`src/rtl/fetch_unit_if.sv`:
```
// Bundle between the fetch unit and the rest of the pipeline: redirect
// requests and trap inputs toward fetch, fetch address and trap report back.
interface fetch_unit_if;
  logic        stall;
  logic        branch_taken;
  logic [31:0] branch_target;
  logic        jump;
  logic [31:0] jump_target;
  logic        jr;
  logic [31:0] jr_target;
  logic        exception;
  logic        irq;
  logic [31:0] pc;
  logic [31:0] pc_plus4;
  logic        IF_ID_flush;
  logic [31:0] epc;
  logic        epc_we;
  logic [1:0]  cause;
  logic        kernel_mode;

  modport master (
    output stall, branch_taken, branch_target, jump, jump_target,
           jr, jr_target, exception, irq,
    input  pc, pc_plus4, IF_ID_flush, epc, epc_we, cause, kernel_mode
  );

  modport slave (
    input  stall, branch_taken, branch_target, jump, jump_target,
           jr, jr_target, exception, irq,
    output pc, pc_plus4, IF_ID_flush, epc, epc_we, cause, kernel_mode
  );
endinterface

```
`src/rtl/fetch_unit.sv`:
```
// Instruction fetch PC sequencer: prioritised redirects, trap entry with
// EPC/cause reporting and a latched, deferrable interrupt request.
module fetch_unit (
  input logic        clk,
  input logic        reset,
  fetch_unit_if.slave bus
);

  localparam logic [31:0] RESET_PC = 32'h8000_0000;
  localparam logic [31:0] EXC_VEC  = 32'h8000_0004;
  localparam logic [31:0] IRQ_VEC  = 32'h8000_0008;

  typedef enum logic [2:0] {
    SRC_BRANCH = 3'd0,
    SRC_EXC    = 3'd1,
    SRC_IRQ    = 3'd2,
    SRC_JR     = 3'd3,
    SRC_JUMP   = 3'd4,
    SRC_HOLD   = 3'd5,
    SRC_SEQ    = 3'd6
  } src_e;

  logic [31:0] r_pc;
  logic [1:0]  r_cause;
  logic        r_irq_pending;

  src_e        w_src;
  logic [31:0] w_pc_plus4;
  logic [31:0] w_pc_next;
  logic [31:0] w_epc;
  logic        w_flush;
  logic        w_epc_we;
  logic [1:0]  w_cause_next;
  logic        w_pend_clr;
  logic        w_irq_take;
  logic        w_unused;

  // The kernel bit is sticky across sequential fetch; only the low 31 bits wrap.
  assign w_pc_plus4 = {r_pc[31], r_pc[30:0] + 31'd4};
  assign w_irq_take = r_irq_pending & ~r_pc[31] & ~bus.stall;
  assign w_unused   = &{1'b0, bus.branch_target[31], bus.jump_target[31]};

  // Redirect source selection in fixed priority order.
  always_comb begin
    w_src = SRC_SEQ;
    if (bus.branch_taken) begin
      w_src = SRC_BRANCH;
    end else if (bus.exception) begin
      w_src = SRC_EXC;
    end else if (w_irq_take) begin
      w_src = SRC_IRQ;
    end else if (bus.jr) begin
      w_src = SRC_JR;
    end else if (bus.jump) begin
      w_src = SRC_JUMP;
    end else if (bus.stall) begin
      w_src = SRC_HOLD;
    end else begin
      w_src = SRC_SEQ;
    end
  end

  // Next-PC, flush and trap-report decode for the selected source.
  always_comb begin
    w_pc_next    = w_pc_plus4;
    w_flush      = 1'b0;
    w_epc_we     = 1'b0;
    w_epc        = w_pc_plus4;
    w_cause_next = r_cause;
    w_pend_clr   = 1'b0;
    case (w_src)
      SRC_BRANCH: begin
        w_pc_next = {r_pc[31], bus.branch_target[30:0]};
        w_flush   = 1'b1;
      end
      SRC_EXC: begin
        w_pc_next    = EXC_VEC;
        w_flush      = 1'b1;
        w_epc_we     = 1'b1;
        w_epc        = w_pc_plus4;
        w_cause_next = 2'b10;
      end
      SRC_IRQ: begin
        // Interrupted instruction has not executed yet, so it is the return point.
        w_pc_next    = IRQ_VEC;
        w_flush      = 1'b1;
        w_epc_we     = 1'b1;
        w_epc        = r_pc;
        w_cause_next = 2'b01;
        w_pend_clr   = 1'b1;
      end
      SRC_JR: begin
        w_pc_next = bus.jr_target;
        w_flush   = 1'b1;
      end
      SRC_JUMP: begin
        w_pc_next = {r_pc[31], bus.jump_target[30:0]};
        w_flush   = 1'b1;
      end
      SRC_HOLD: begin
        w_pc_next = r_pc;
      end
      SRC_SEQ: begin
        w_pc_next = w_pc_plus4;
      end
      default: begin
        w_pc_next = w_pc_plus4;
      end
    endcase
  end

  // PC, trap cause and interrupt latch.
  always_ff @(posedge clk or negedge reset) begin
    if (!reset) begin
      r_pc          <= RESET_PC;
      r_cause       <= 2'b00;
      r_irq_pending <= 1'b0;
    end else begin
      r_pc          <= w_pc_next;
      r_cause       <= w_cause_next;
      r_irq_pending <= w_pend_clr ? 1'b0 : (r_irq_pending | bus.irq);
    end
  end

  assign bus.pc          = r_pc;
  assign bus.pc_plus4    = w_pc_plus4;
  assign bus.IF_ID_flush = w_flush & reset;
  assign bus.epc_we      = w_epc_we & reset;
  assign bus.epc         = w_epc;
  assign bus.cause       = r_cause;
  assign bus.kernel_mode = r_pc[31];

endmodule

```
`src/flat_wrapper.sv`:
```
// flat-port wrapper written by rule: the top's interface ports become plain ports
module fetch_unit_flat 
  (clk, reset, bus_stall, bus_branch_taken, bus_branch_target, bus_jump, bus_jump_target, bus_jr, bus_jr_target, bus_exception, bus_irq, bus_pc, bus_pc_plus4, bus_IF_ID_flush, bus_epc, bus_epc_we, bus_cause, bus_kernel_mode);
  fetch_unit_if bus_i ();
  input logic clk;
  input logic reset;
  input wire logic [$bits(bus_i.stall)-1:0] bus_stall;
  input wire logic [$bits(bus_i.branch_taken)-1:0] bus_branch_taken;
  input wire logic [$bits(bus_i.branch_target)-1:0] bus_branch_target;
  input wire logic [$bits(bus_i.jump)-1:0] bus_jump;
  input wire logic [$bits(bus_i.jump_target)-1:0] bus_jump_target;
  input wire logic [$bits(bus_i.jr)-1:0] bus_jr;
  input wire logic [$bits(bus_i.jr_target)-1:0] bus_jr_target;
  input wire logic [$bits(bus_i.exception)-1:0] bus_exception;
  input wire logic [$bits(bus_i.irq)-1:0] bus_irq;
  output wire logic [$bits(bus_i.pc)-1:0] bus_pc;
  output wire logic [$bits(bus_i.pc_plus4)-1:0] bus_pc_plus4;
  output wire logic [$bits(bus_i.IF_ID_flush)-1:0] bus_IF_ID_flush;
  output wire logic [$bits(bus_i.epc)-1:0] bus_epc;
  output wire logic [$bits(bus_i.epc_we)-1:0] bus_epc_we;
  output wire logic [$bits(bus_i.cause)-1:0] bus_cause;
  output wire logic [$bits(bus_i.kernel_mode)-1:0] bus_kernel_mode;
  assign bus_i.stall = bus_stall;
  assign bus_i.branch_taken = bus_branch_taken;
  assign bus_i.branch_target = bus_branch_target;
  assign bus_i.jump = bus_jump;
  assign bus_i.jump_target = bus_jump_target;
  assign bus_i.jr = bus_jr;
  assign bus_i.jr_target = bus_jr_target;
  assign bus_i.exception = bus_exception;
  assign bus_i.irq = bus_irq;
  assign bus_pc = bus_i.pc;
  assign bus_pc_plus4 = bus_i.pc_plus4;
  assign bus_IF_ID_flush = bus_i.IF_ID_flush;
  assign bus_epc = bus_i.epc;
  assign bus_epc_we = bus_i.epc_we;
  assign bus_cause = bus_i.cause;
  assign bus_kernel_mode = bus_i.kernel_mode;
  fetch_unit u_core (.clk(clk), .reset(reset), .bus(bus_i));
endmodule
```
`config.mk`:
```
export PLATFORM = ihp-sg13g2
export DESIGN_NAME = fetch_unit_flat
export DESIGN_NICKNAME = d
export VERILOG_FILES = /design/src/rtl/fetch_unit_if.sv /design/src/rtl/fetch_unit.sv /design/src/flat_wrapper.sv
export SDC_FILE = /design/constraint.sdc
export NUM_CORES = 1
export LEC_CHECK = 0
export ABC_CLOCK_PERIOD_IN_PS = 1700
export BUFFER_PORTS_ARGS = -buffer_cell sg13g2_buf_2
export CAP_MARGIN = 10
export CORE_ASPECT_RATIO = 1.75
export CORE_MARGIN = 35
export CORE_UTILIZATION = 40
export CTS_CLUSTER_SIZE = 7
export DETAILED_ROUTE_END_ITERATION = 10
export PLACE_DENSITY = 0.8
export SETUP_SLACK_MARGIN = 0.1
export SLEW_MARGIN = 20
export SYNTH_ARGS = -nofsm -noshare
export SYNTH_HDL_FRONTEND = slang
export SYNTH_SLANG_ARGS = --single-unit
```
`constraint.sdc`:
```
create_clock -name clk -period 1.7 [get_ports clk]
set_input_delay 0 -clock clk [delete_from_list [all_inputs] [get_ports clk]]
set_output_delay 0 -clock clk [all_outputs]
set_load 0.05 [all_outputs]
```
---- Word-level counts from Yosys, hierarchy flattened ----
Cells that the tools add are included.
word-level totals
  register bits after elaboration ......... 35
  logic and storage cells ................. 39
cells by class
  add/subtract/negate cells ............... 1
  equal/unequal tests ..................... 5
  muxes and demuxes ....................... 13
  bitwise logic cells ..................... 10
  reduce and logical (&&, ||, !) cells .... 6
operators with widths
  operator                                       number
  one-hot mux 32 bit (6 select lines)            1
  adder 31 x 3 -> 31 bit, second input constant  1
  2-to-1 mux 31 bit                              1
  2-to-1 mux 3 bit                               5
  == test 3 x 2 -> 1 bit, second input constant  2
  == test 3 bit, second input constant           2
  inverter 1 bit                                 5
  OR reduction 5 bit                             1
  AND 1 bit                                      4
  2-to-1 mux 1 bit                               4
  one-hot mux 2 bit (2 select lines)             1
  AND reduction 4 bit                            1
  == test 3 x 1 -> 1 bit, second input constant  1
  zero test 3 bit                                1
  nonzero test 3 bit                             1
  2-to-1 mux 2 bit                               1
  nonzero test 2 bit                             1
  OR reduction 2 bit                             1
  bitwise OR 1 bit                               1

---- Longest topological paths before layout ----
Gate-level depths: netlist of the first run.
  depth in word-level cells ............... 10
  gate-level depth with buffers ........... 8
  depth with buffers taken out ............ 5

---- Worst setup path before layout of the first run ----
No wires, ideal clock.
  path kind ............................... flip-flop to output port
  start ................................... reg u_core.r_pc[3] (netlist: u_core.bus.pc[3])
  end ..................................... out bus_epc[25]
  data arrival time ....................... 1,612 ps
  required time ........................... 1,700 ps
  setup slack ............................. 88 ps
  stages on the path, launching flop included .. 8
  buffers on the path ..................... 2
  cell sequence ........................... dfrbpq_1 -> buf_8 -> nand3_1 -> buf_4 -> nor4_2 -> nand3_1 -> nor2_2 -> xnor2_1
between the ends
  longest elaborated chain between the ends .. 2
ends and longest elaborated chain
  element                   line                RTL
  start: declaration        fetch_unit.sv:23    logic [31:0] r_pc;
  start signal: assignment  fetch_unit.sv:119   r_pc <= w_pc_next;
  adder 31 x 3 -> 31 bit    fetch_unit.sv:39    assign w_pc_plus4 = {r_pc[31], r_pc[30:0] + 31'd4};
  2-to-1 mux 31 bit         fetch_unit.sv:71    case (w_src)
  end: declaration          flat_wrapper.sv:19  output wire logic [$bits(bus_i.epc)-1:0] bus_epc;
No other way between the ends.

---- Worst setup path in the final report of the first run ----
  start ................................... reg u_core.r_pc[4] (netlist: u_core.bus.pc[4])
  end ..................................... out bus_epc[29]
Same word-level chain as after synthesis.

==> flow_summary.ini, run 1 <==
[status]
status = finished clean

[setup_path]
rrSetupSlack_ns = 0.27
critPathLaunchType = register
worstReg2RegStart = u_core.bus.pc[4]$_DFFE_PN0N_
critPathCaptureType = output pin
crit_end = bus_epc[29]
critPathRequiredTime_ns = 1.70
critPathLaunch = u_core.bus.pc[4]$_DFFE_PN0N_
reg2reg_depth = 8
worstPathArrival_ns = 1.60
crit_fanout = 5
path_class = reg2out
r2r_end = u_core.bus.pc[24]$_DFFE_PN0N_

[timing]
whs_ns = 0.00888
fmax_ghz = 0.626
drv_slew = 0
setup_ws_ns = 0.102
finalSetupTns_ns = 0
fin_crit_ns = 1.60
setup-violations-final = 0
worst_pin_slew_ns = 0.366
maxSlewHeadroom_pct = 85.4
grt_setup_unrepaired = true
fin_crit_sh_pct = 94.0
drv_fanout = 0
finalClockSkew_ns = 0.00233
final-hold-violation-count = 0

[global_route]
antenna_found_initial = 0
grt_usage_pct = 8.70
grt_max_degree = 9
grt_pass1_vias = 4381
grt_pass1_wl_um = 35600
grt-ovfl-total = 0

[worst_hold_path]
min_path_type = in2reg
hold_start = bus_irq
hold_depth = 3

[clock_tree]
clk_latency_ns = 0.17
clock-root-buffer = buf_8
cts.clk_slew.worst_paths_ns = 0.03
cts_tree = done
cts_buffer_depth = 2
cts_max_level = 3
cts_num_sinks = 35
cts_buffers = 9

[cells_and_area]
multiInputGateArea_um2 = 3760
diodes = 0
mostFrequentLayoutCells = buf_2, inv_1, buf_1, xnor2_1, a22oi_1
fin_util_pct = 59.1
area_growth_pct = 41.5
finalInstanceArea_um2 = 8820
seqCellArea_um2 = 1730
drive_gt1_share_pct = 33.1
fillers = 848
final_nets = 860
final_common_cell = buf_2
finalNonFillerCells = 761

[placement]
placed_cell_area_um2 = 8030
dp_hpwl_um = 22000
gp_congestion = 0.631
dp_slack_ns = 0.0919
place_inst = 704
port_buffers = 202

[synth]
syn-cell-area_um2 = 6230
postSynthAreaPerCell_um2 = 12.5
synth.distinct_cells = 30
syn_inst = 500
syn_nets = 604
ys_seq_area_share_pct = 27.5
synth_warnings = 1
ys_ff_latch = 35

[pwr]
total_power_mw = 3.06
peakVddDrop_v = 0.00598
p_leak_nw = 437
power_density_nw_per_um2 = 346

[detailed_routing]
viasPerCell = 6.34
route.detailed.drc = 0
ant_nets = 0
num_vias = 4825
finalWirelength_um = 26100
post_drt_wl_per_cell_um = 34.2
drt_iter0_drc = 355
drtPass1Iterations = 7

[floorplan]
num_rows = 42
die_h_um = 235
die_w_um = 164
initial_core_util_pct = 41.7
ios = 205
die_area_um2 = 38700
core_um2 = 14900
nWellTaps = 0

[job]
drv_cap = 0
[cell usage after synthesis]
master     n  area (um2)
a21o_1    19         241
a21oi_1   17         154
a221oi_1  33         479
a22oi_1   42         456
and2_1    13         118
and3_1     1        12.7
and4_1     2        29.0
buf_1     36         261
buf_2     11        99.8
buf_4      1        14.5
buf_8      2        47.2
dfrbpq_1  35        1710
inv_1     75         408
mux2_1     2        36.3
nand2_1   37         269
nand2b_1  10        90.7
nand3_1   19         172
nand3b_1   1        12.7
nand4_1   12         131
nor2_1    31         225
nor2_2     2        21.8
nor2b_1    5        45.4
nor3_1    14         127
nor3_2     1        16.3
nor4_1     2        21.8
nor4_2     2        43.5
o21ai_1   14         127
or2_1      5        45.4
xnor2_1   51         740
xor2_1     5        72.6
[sequential cells by signal, summed over array words and instances (netlist names)]
signal	flops
u_core.bus.pc	32
u_core.bus.cause	2
u_core.r_irq_pending	1
[cell type report]
cell class / instances / area share (%)
sequential: 35 / 19.6
clock buffer: 11 / 2.57
clock inverter: 5 / 0.308
inverter: 75 / 4.63
timing repair buffer: 295 / 30.3
multi-input combinational: 340 / 42.6
[logic make-up after synthesis]
family,count (synthesis),share of synthesized area [%]
AOI/OAI and AO/OA,125,23.4
DFF,35,27.5
buffers and inverters,125,13.3
xor gates and xnor gates,56,13.0
and+or+nand+nor,157,22.2
muxes,2,0.582
[critical path, cell delays in order, from the launching register on]
cell and delay, ns:
dfrbpq_1 0.23, nand3_1 0.15, buf_2 0.13, nor4_2 0.23
nand3_1 0.12, buf_2 0.11, buf_2 0.09, nor2_2 0.07
xnor2_1 0.16, buf_8 0.13
[worst min-delay path by stage]
stage / to / slack [ns]
after floorplan: u_core.bus.cause[0]$_DFFE_PN0P_ / 0.1
after global placement: u_core.bus.pc[5]$_DFFE_PN0N_ / 0.18
after detailed placement: u_core.bus.pc[5]$_DFFE_PN0N_ / 0.19
after CTS: u_core.r_irq_pending$_DFF_PN0_ / 0.002
after global routing: u_core.r_irq_pending$_DFF_PN0_ / 0.02
final: u_core.r_irq_pending$_DFF_PN0_ / 0.009
[power breakdown]
group | switching [mW] | total, mW | internal [mW]
combinational | 0.756 | 1.11 | 0.358
clock | 0.259 | 0.670 | 0.411
sequential | 0.0663 | 1.27 | 1.21
total | 1.08 | 3.06 | 1.98
[repair_timing]
| action | in CTS | in global routing |
|---|---|---|
| setup endpoints to repair | 22 | 37 |
| gates resized for setup | 6 | 35 |
| pin swaps | 10 | 13 |
| hold buffers | 1 | 0 |
| setup buffers | 15 | 25 |
| endpoints found under the hold margin | 1 | 0 |
[routing by layer]
layer	part of all wire, %	global-route usage [%]	routed length (um)	vias up
Metal3	47	14.2	12200	306
Metal1	-	-	-	2252
Metal5	0.12	0	31	-
Metal2	46	21.1	12100	2259
Metal4	6.7	0.115	1760	8
Power figures use the tool's default switching activity.
==> run 2: changes to the inputs <==
Settings changed: CORE_ASPECT_RATIO 1.75 to default, RECOVER_POWER from default to 100.
==> flow_summary.ini, run 2 (synthesized netlist as in run 1, its figures left out) <==
[timing]
fin_crit_sh_pct = 95.5
maxSlewHeadroom_pct = 87.1
final-hold-violation-count = 0
fmax_ghz = 0.616
finalSetupTns_ns = 0
grt_setup_unrepaired = true
setup-violations-final = 0
setup_ws_ns = 0.0760
drv_slew = 0
finalClockSkew_ns = 0.00538
drv_fanout = 0
worst_pin_slew_ns = 0.323
fin_crit_ns = 1.62
whs_ns = 0.00362

[floorplan]
ios = 205
num_rows = 32
initial_core_util_pct = 41.3
die_h_um = 195
die_w_um = 195
die_area_um2 = 38000
core_um2 = 15100
nWellTaps = 0

[global_route]
grt_usage_pct = 8.48
top_usage_layer = Metal2
grt_max_degree = 9
antenna_found_initial = 0
metal4_usage_pct = 0.225
grt_pass1_vias = 4421
grt_use_metal2_pct = 21.3
grtUsagemetal3_pct = 13.2
grt-ovfl-total = 0
grt_pass1_wl_um = 35700

[pwr]
combPwrFrac_pct = 39.7
p_int_mw = 1.76
power_density_nw_per_um2 = 309
peakVddDrop_v = 0.00795
power.switching_mw = 1.04
swShare_pct = 37.1
total_power_mw = 2.80
pwr-share-seq_pct = 45.3
p_leak_nw = 427
pwr-share-clk_pct = 15.0

[cells_and_area]
multiInputGateArea_um2 = 3760
final_common_cell = buf_1
largest_reg_flops = 32
fillers = 873
finalNonFillerCells = 795
final_nets = 896
diodes = 0
seqCellArea_um2 = 1740
fin_util_pct = 60.0
finalInstanceArea_um2 = 9060
area_growth_pct = 45.3
mostFrequentLayoutCells = buf_1, buf_2, inv_1, xnor2_1, a22oi_1
drive_gt1_share_pct = 23.3

[setup_path]
critPathRequiredTime_ns = 1.70
worstPathArrival_ns = 1.62
rrSetupSlack_ns = 0.18
critPathLaunchType = register
critPathCaptureType = output pin
path_class = reg2out
crit_fanout = 6

[detailed_routing]
finalWirelength_um = 26200
viasPerCell = 6.05
drt_iter0_drc = 405
num_vias = 4808
metal3WireLength_um = 11400
route.detailed.drc = 0
post_drt_wl_per_cell_um = 32.9
drtPass1Iterations = 5
drt-metal2-wl_um = 13100
dr_wl_metal4_um = 1650
ant_nets = 0

[worst_hold_path]
min_path_type = in2reg

[clock_tree]
cts_tree = done
cts_buffers = 9
cts_buffer_depth = 2
cts.clk_slew.worst_paths_ns = 0.04
cts_max_level = 3
clk_latency_ns = 0.23
clock-root-buffer = buf_4
cts_num_sinks = 35

[placement]
gp_congestion = 0.606
placed_cell_area_um2 = 8030
port_buffers = 202
place_inst = 705
dp_slack_ns = 0.0947
dp_hpwl_um = 21400

[job]
drv_cap = 0

[status]
status = finished clean
## run 2: per-layer routing
metal   share of wire (%)  vias to the layer above
Metal3                 44                      265
Metal5                  0                        -
Metal1                  -                     2323
Metal4                6.3                        0
Metal2                 50                     2220
## run 2: power groups by stage
| stage | registers, mW | logic, mW | clock network (mW) |
|---|---|---|---|
| finish | 1.27 | 1.11 | 0.421 |
| global route | 1.27 | 1.18 | 0.456 |
| CTS | 1.26 | 1.09 | 0.420 |
| detailed placement | 1.28 | 1.06 | 0 |
| global placement | 1.28 | 1.04 | 0 |
| floorplan | 1.37 | 0.584 | 0 |
## run 2: what timing repair did
| item | CTS | global route |
|---|---|---|
| endpoints found under the hold margin | 10 | 3 |
| endpoints found under the setup margin | 39 | 38 |
| hold buffers | 12 | 3 |
| setup buffers | 20 | 41 |
| pin swaps | 10 | 23 |
| gates resized for setup | 10 | 56 |
## run 2: layout make-up
| class | instances | share of cell area, % |
|---|---|---|
| Clock inverter | 5 | 0.300 |
| Inverter | 75 | 4.51 |
| Multi-Input combinational cell | 340 | 41.5 |
| Clock buffer | 9 | 1.44 |
| Timing Repair Buffer | 331 | 33.0 |
| Sequential cell | 35 | 19.2 |
## run 2: final timing paths
path	start	to	depth (start not counted)
worst min-delay path	bus_jr_target[1]	u_core.bus.pc[1]$_DFFE_PN0P_	3
worst min register to register	u_core.bus.cause[1]$_DFFE_PN0P_	u_core.bus.cause[1]$_DFFE_PN0P_	2
min in group asynchronous	reset	u_core.bus.pc[0]$_DFFE_PN0P_	1
worst max register to register	u_core.bus.pc[17]$_DFFE_PN0N_	u_core.bus.pc[23]$_DFFE_PN0N_	9
worst max-delay path	u_core.bus.pc[14]$_DFFE_PN0N_	bus_epc[21]	8
max in group asynchronous	reset	u_core.bus.pc[16]$_DFFE_PN0N_	3
## run 2: critical path: stages, from the launching register on
cell and delay (ns):
dfrbpq_2 0.20, nand4_1 0.14, buf_4 0.12, nor4_2 0.15, buf_1 0.19, buf_8 0.12
nand4_1 0.16, xnor2_1 0.18, buf_8 0.13
==> run 3: changes to the inputs <==
Settings changed: ABC_AREA from default to 1, PLACE_DENSITY 0.8 to 0.85, SLEW_MARGIN 20 to 10.
==> flow_summary.ini, run 3 <==
[timing]
setup-violations-final = 64
maxSlewHeadroom_pct = 88.8
worst_pin_slew_ns = 0.281
whs_ns = 0.0173
finalClockSkew_ns = 0.0105
fin_crit_ns = 2.55
drv_fanout = 0
fin_crit_sh_pct = 150
grt_setup_unrepaired = true
final-hold-violation-count = 0
fmax_ghz = 0.392
finalSetupTns_ns = -32.30
drv_slew = 0
setup_ws_ns = -0.850

[synth]
synth_warnings = 1
synthTopCellsByArea = dfrbpq_1, nand2_1, a221oi_1, o21ai_1, a22oi_1
synth_ff_type = dfrbpq_1
syn_nets = 483
synthTopCellsByCount = nand2_1, inv_1, o21ai_1, dfrbpq_1
yosys.area.top_type = dfrbpq_1
ys_ff_latch = 35
synth.most_common_cell = nand2_1
syn_inst = 379
postSynthAreaPerCell_um2 = 12.9
synth_top_area_share_pct = 35.0
ys_seq_area_share_pct = 35.0
synth.distinct_cells = 21
syn-cell-area_um2 = 4910

[clock_tree]
cts_num_sinks = 35
cts.clk_slew.worst_paths_ns = 0.04
cts_max_level = 3
cts_buffer_depth = 2
clock-root-buffer = buf_4
cts_tree = done
clk_latency_ns = 0.23
cts_buffers = 9

[cells_and_area]
diodes = 0
largest_reg_flops = 32
mostFrequentLayoutCells = buf_1, buf_2, nand2_1, inv_1
area_growth_pct = 78.6
drive_gt1_share_pct = 33.1
finalNonFillerCells = 746
finalInstanceArea_um2 = 8760
fillers = 546
final_common_cell = buf_1
final_nets = 845

[detailed_routing]
drt_iter0_drc = 428
post_drt_wl_per_cell_um = 33.1
drtPass1Iterations = 4
viasPerCell = 5.97
metal3WireLength_um = 10200
drt-metal2-wl_um = 12700
highest_layer = Metal5
finalWirelength_um = 24700
num_vias = 4454
ant_nets = 0
dr_wl_metal4_um = 1830
route.detailed.drc = 0

[floorplan]
die_h_um = 181
num_rows = 28
die_area_um2 = 32700
core_um2 = 11700
die_w_um = 181
ios = 205
initial_core_util_pct = 42.0
nWellTaps = 0

[pwr]
peakVddDrop_v = 0.00740
p_leak_nw = 259
power_density_nw_per_um2 = 402

[status]
violations = setup timing
status = finished, violations left

[global_route]
grt_max_degree = 9
grt_usage_pct = 9.04
antenna_found_initial = 0
grt-ovfl-total = 0
grt_pass1_wl_um = 32700
grt_pass1_vias = 4066

[setup_path]
critPathCaptureType = output pin
worstPathArrival_ns = 2.55
critPathRequiredTime_ns = 1.70
slowest_stage = dfrbpq_2
path_class = reg2out
cp_slowest_stage_delay_ns = 0.20
crit_fanout = 3
cpMostUsedCell = buf_1
critPathLaunchType = register

[placement]
placed_cell_area_um2 = 7130
place_inst = 630
port_buffers = 202
dp_hpwl_um = 18700
gp_congestion = 0.626

[worst_hold_path]
min_path_type = in2reg

[job]
drv_cap = 0
-- run 3: metal layers --
metal,vias to the layer above,global-route usage (%)
Metal2,2076,22.8
Metal1,2079,-
Metal5,-,0
Metal4,3,0.631
Metal3,296,13.7
-- run 3: worst max-delay path: cells and delay by family, from the launching register on --
kind,cells,cell delay (ns)
buffers and inverters,20,1.56
AND/OR/NAND/NOR,4,0.38
flip-flops,1,0.20
XOR/XNOR,1,0.12
AO/OA/AOI/OAI,1,0.06
-- run 3: report_power, final --
group          switching, mW  internal (mW)  total, mW
logic                   1.14          0.650       1.79
registers             0.0612           1.24       1.30
clock network          0.220          0.216      0.436
total                   1.42           2.10       3.52
-- run 3: cells by family after synthesis --
group / after synthesis / share of synthesized area [%]
AO/OA/AOI/OAI: 129 / 29.7
AND/OR/NAND/NOR: 123 / 20.6
buffers and inverters: 74 / 9.36
flip-flops: 35 / 35.0
XOR/XNOR: 17 / 5.03
multiplexers: 1 / 0.370
-- run 3: repair_timing --
action / 4_1_cts / 5_1_grt
pin swaps: 12 / 15
resized for setup: 55 / 91
endpoints found under the setup margin: 48 / 82
hold endpoints to repair: 6 / 0
hold buffers: 11 / 0
setup buffers: 51 / 38
-- run 3: layout make-up --
| type | count | area [um2] | area share [%] |
|---|---|---|---|
| Clock inverter | 5 | 27.2 | 0.311 |
| Inverter | 43 | 240 | 2.73 |
| Sequential cell | 35 | 1720 | 19.6 |
| Multi-Input combinational cell | 270 | 2850 | 32.5 |
| Timing Repair Buffer | 382 | 3780 | 43.2 |
| Clock buffer | 11 | 145 | 1.66 |
-- run 3: metrics by stage --
stage	setup WS (ns)	util [%]	total power, mW
detailed placement	-0.446	61.0	2.76
CTS	-0.678	69.7	3.34
floorplan	-1.28	-	2.22
global route	-1.00	75.0	3.66
finish	-0.850	75.0	3.52
global placement	-0.405	61.0	2.73
-- run 3: worst paths after layout --
path / startpoint / end / slack [ns] / depth (start not counted)
max: u_core.bus.pc[2]$_DFFE_PN0N_ / bus_epc[8] / -0.85 / 26
min: bus_jump_target[7] / u_core.bus.pc[7]$_DFFE_PN0N_ / 0.02 / 3
max reg2reg: u_core.bus.pc[2]$_DFFE_PN0N_ / u_core.bus.pc[28]$_DFFE_PN0N_ / -0.70 / 18
min reg2reg: u_core.bus.cause[0]$_DFFE_PN0P_ / u_core.bus.cause[0]$_DFFE_PN0P_ / 0.31 / 1
max in group asynchronous: reset / u_core.bus.pc[4]$_DFFE_PN0N_ / 0.99 / 3
min in group asynchronous: reset / u_core.bus.pc[11]$_DFFE_PN0N_ / 0.16 / 1
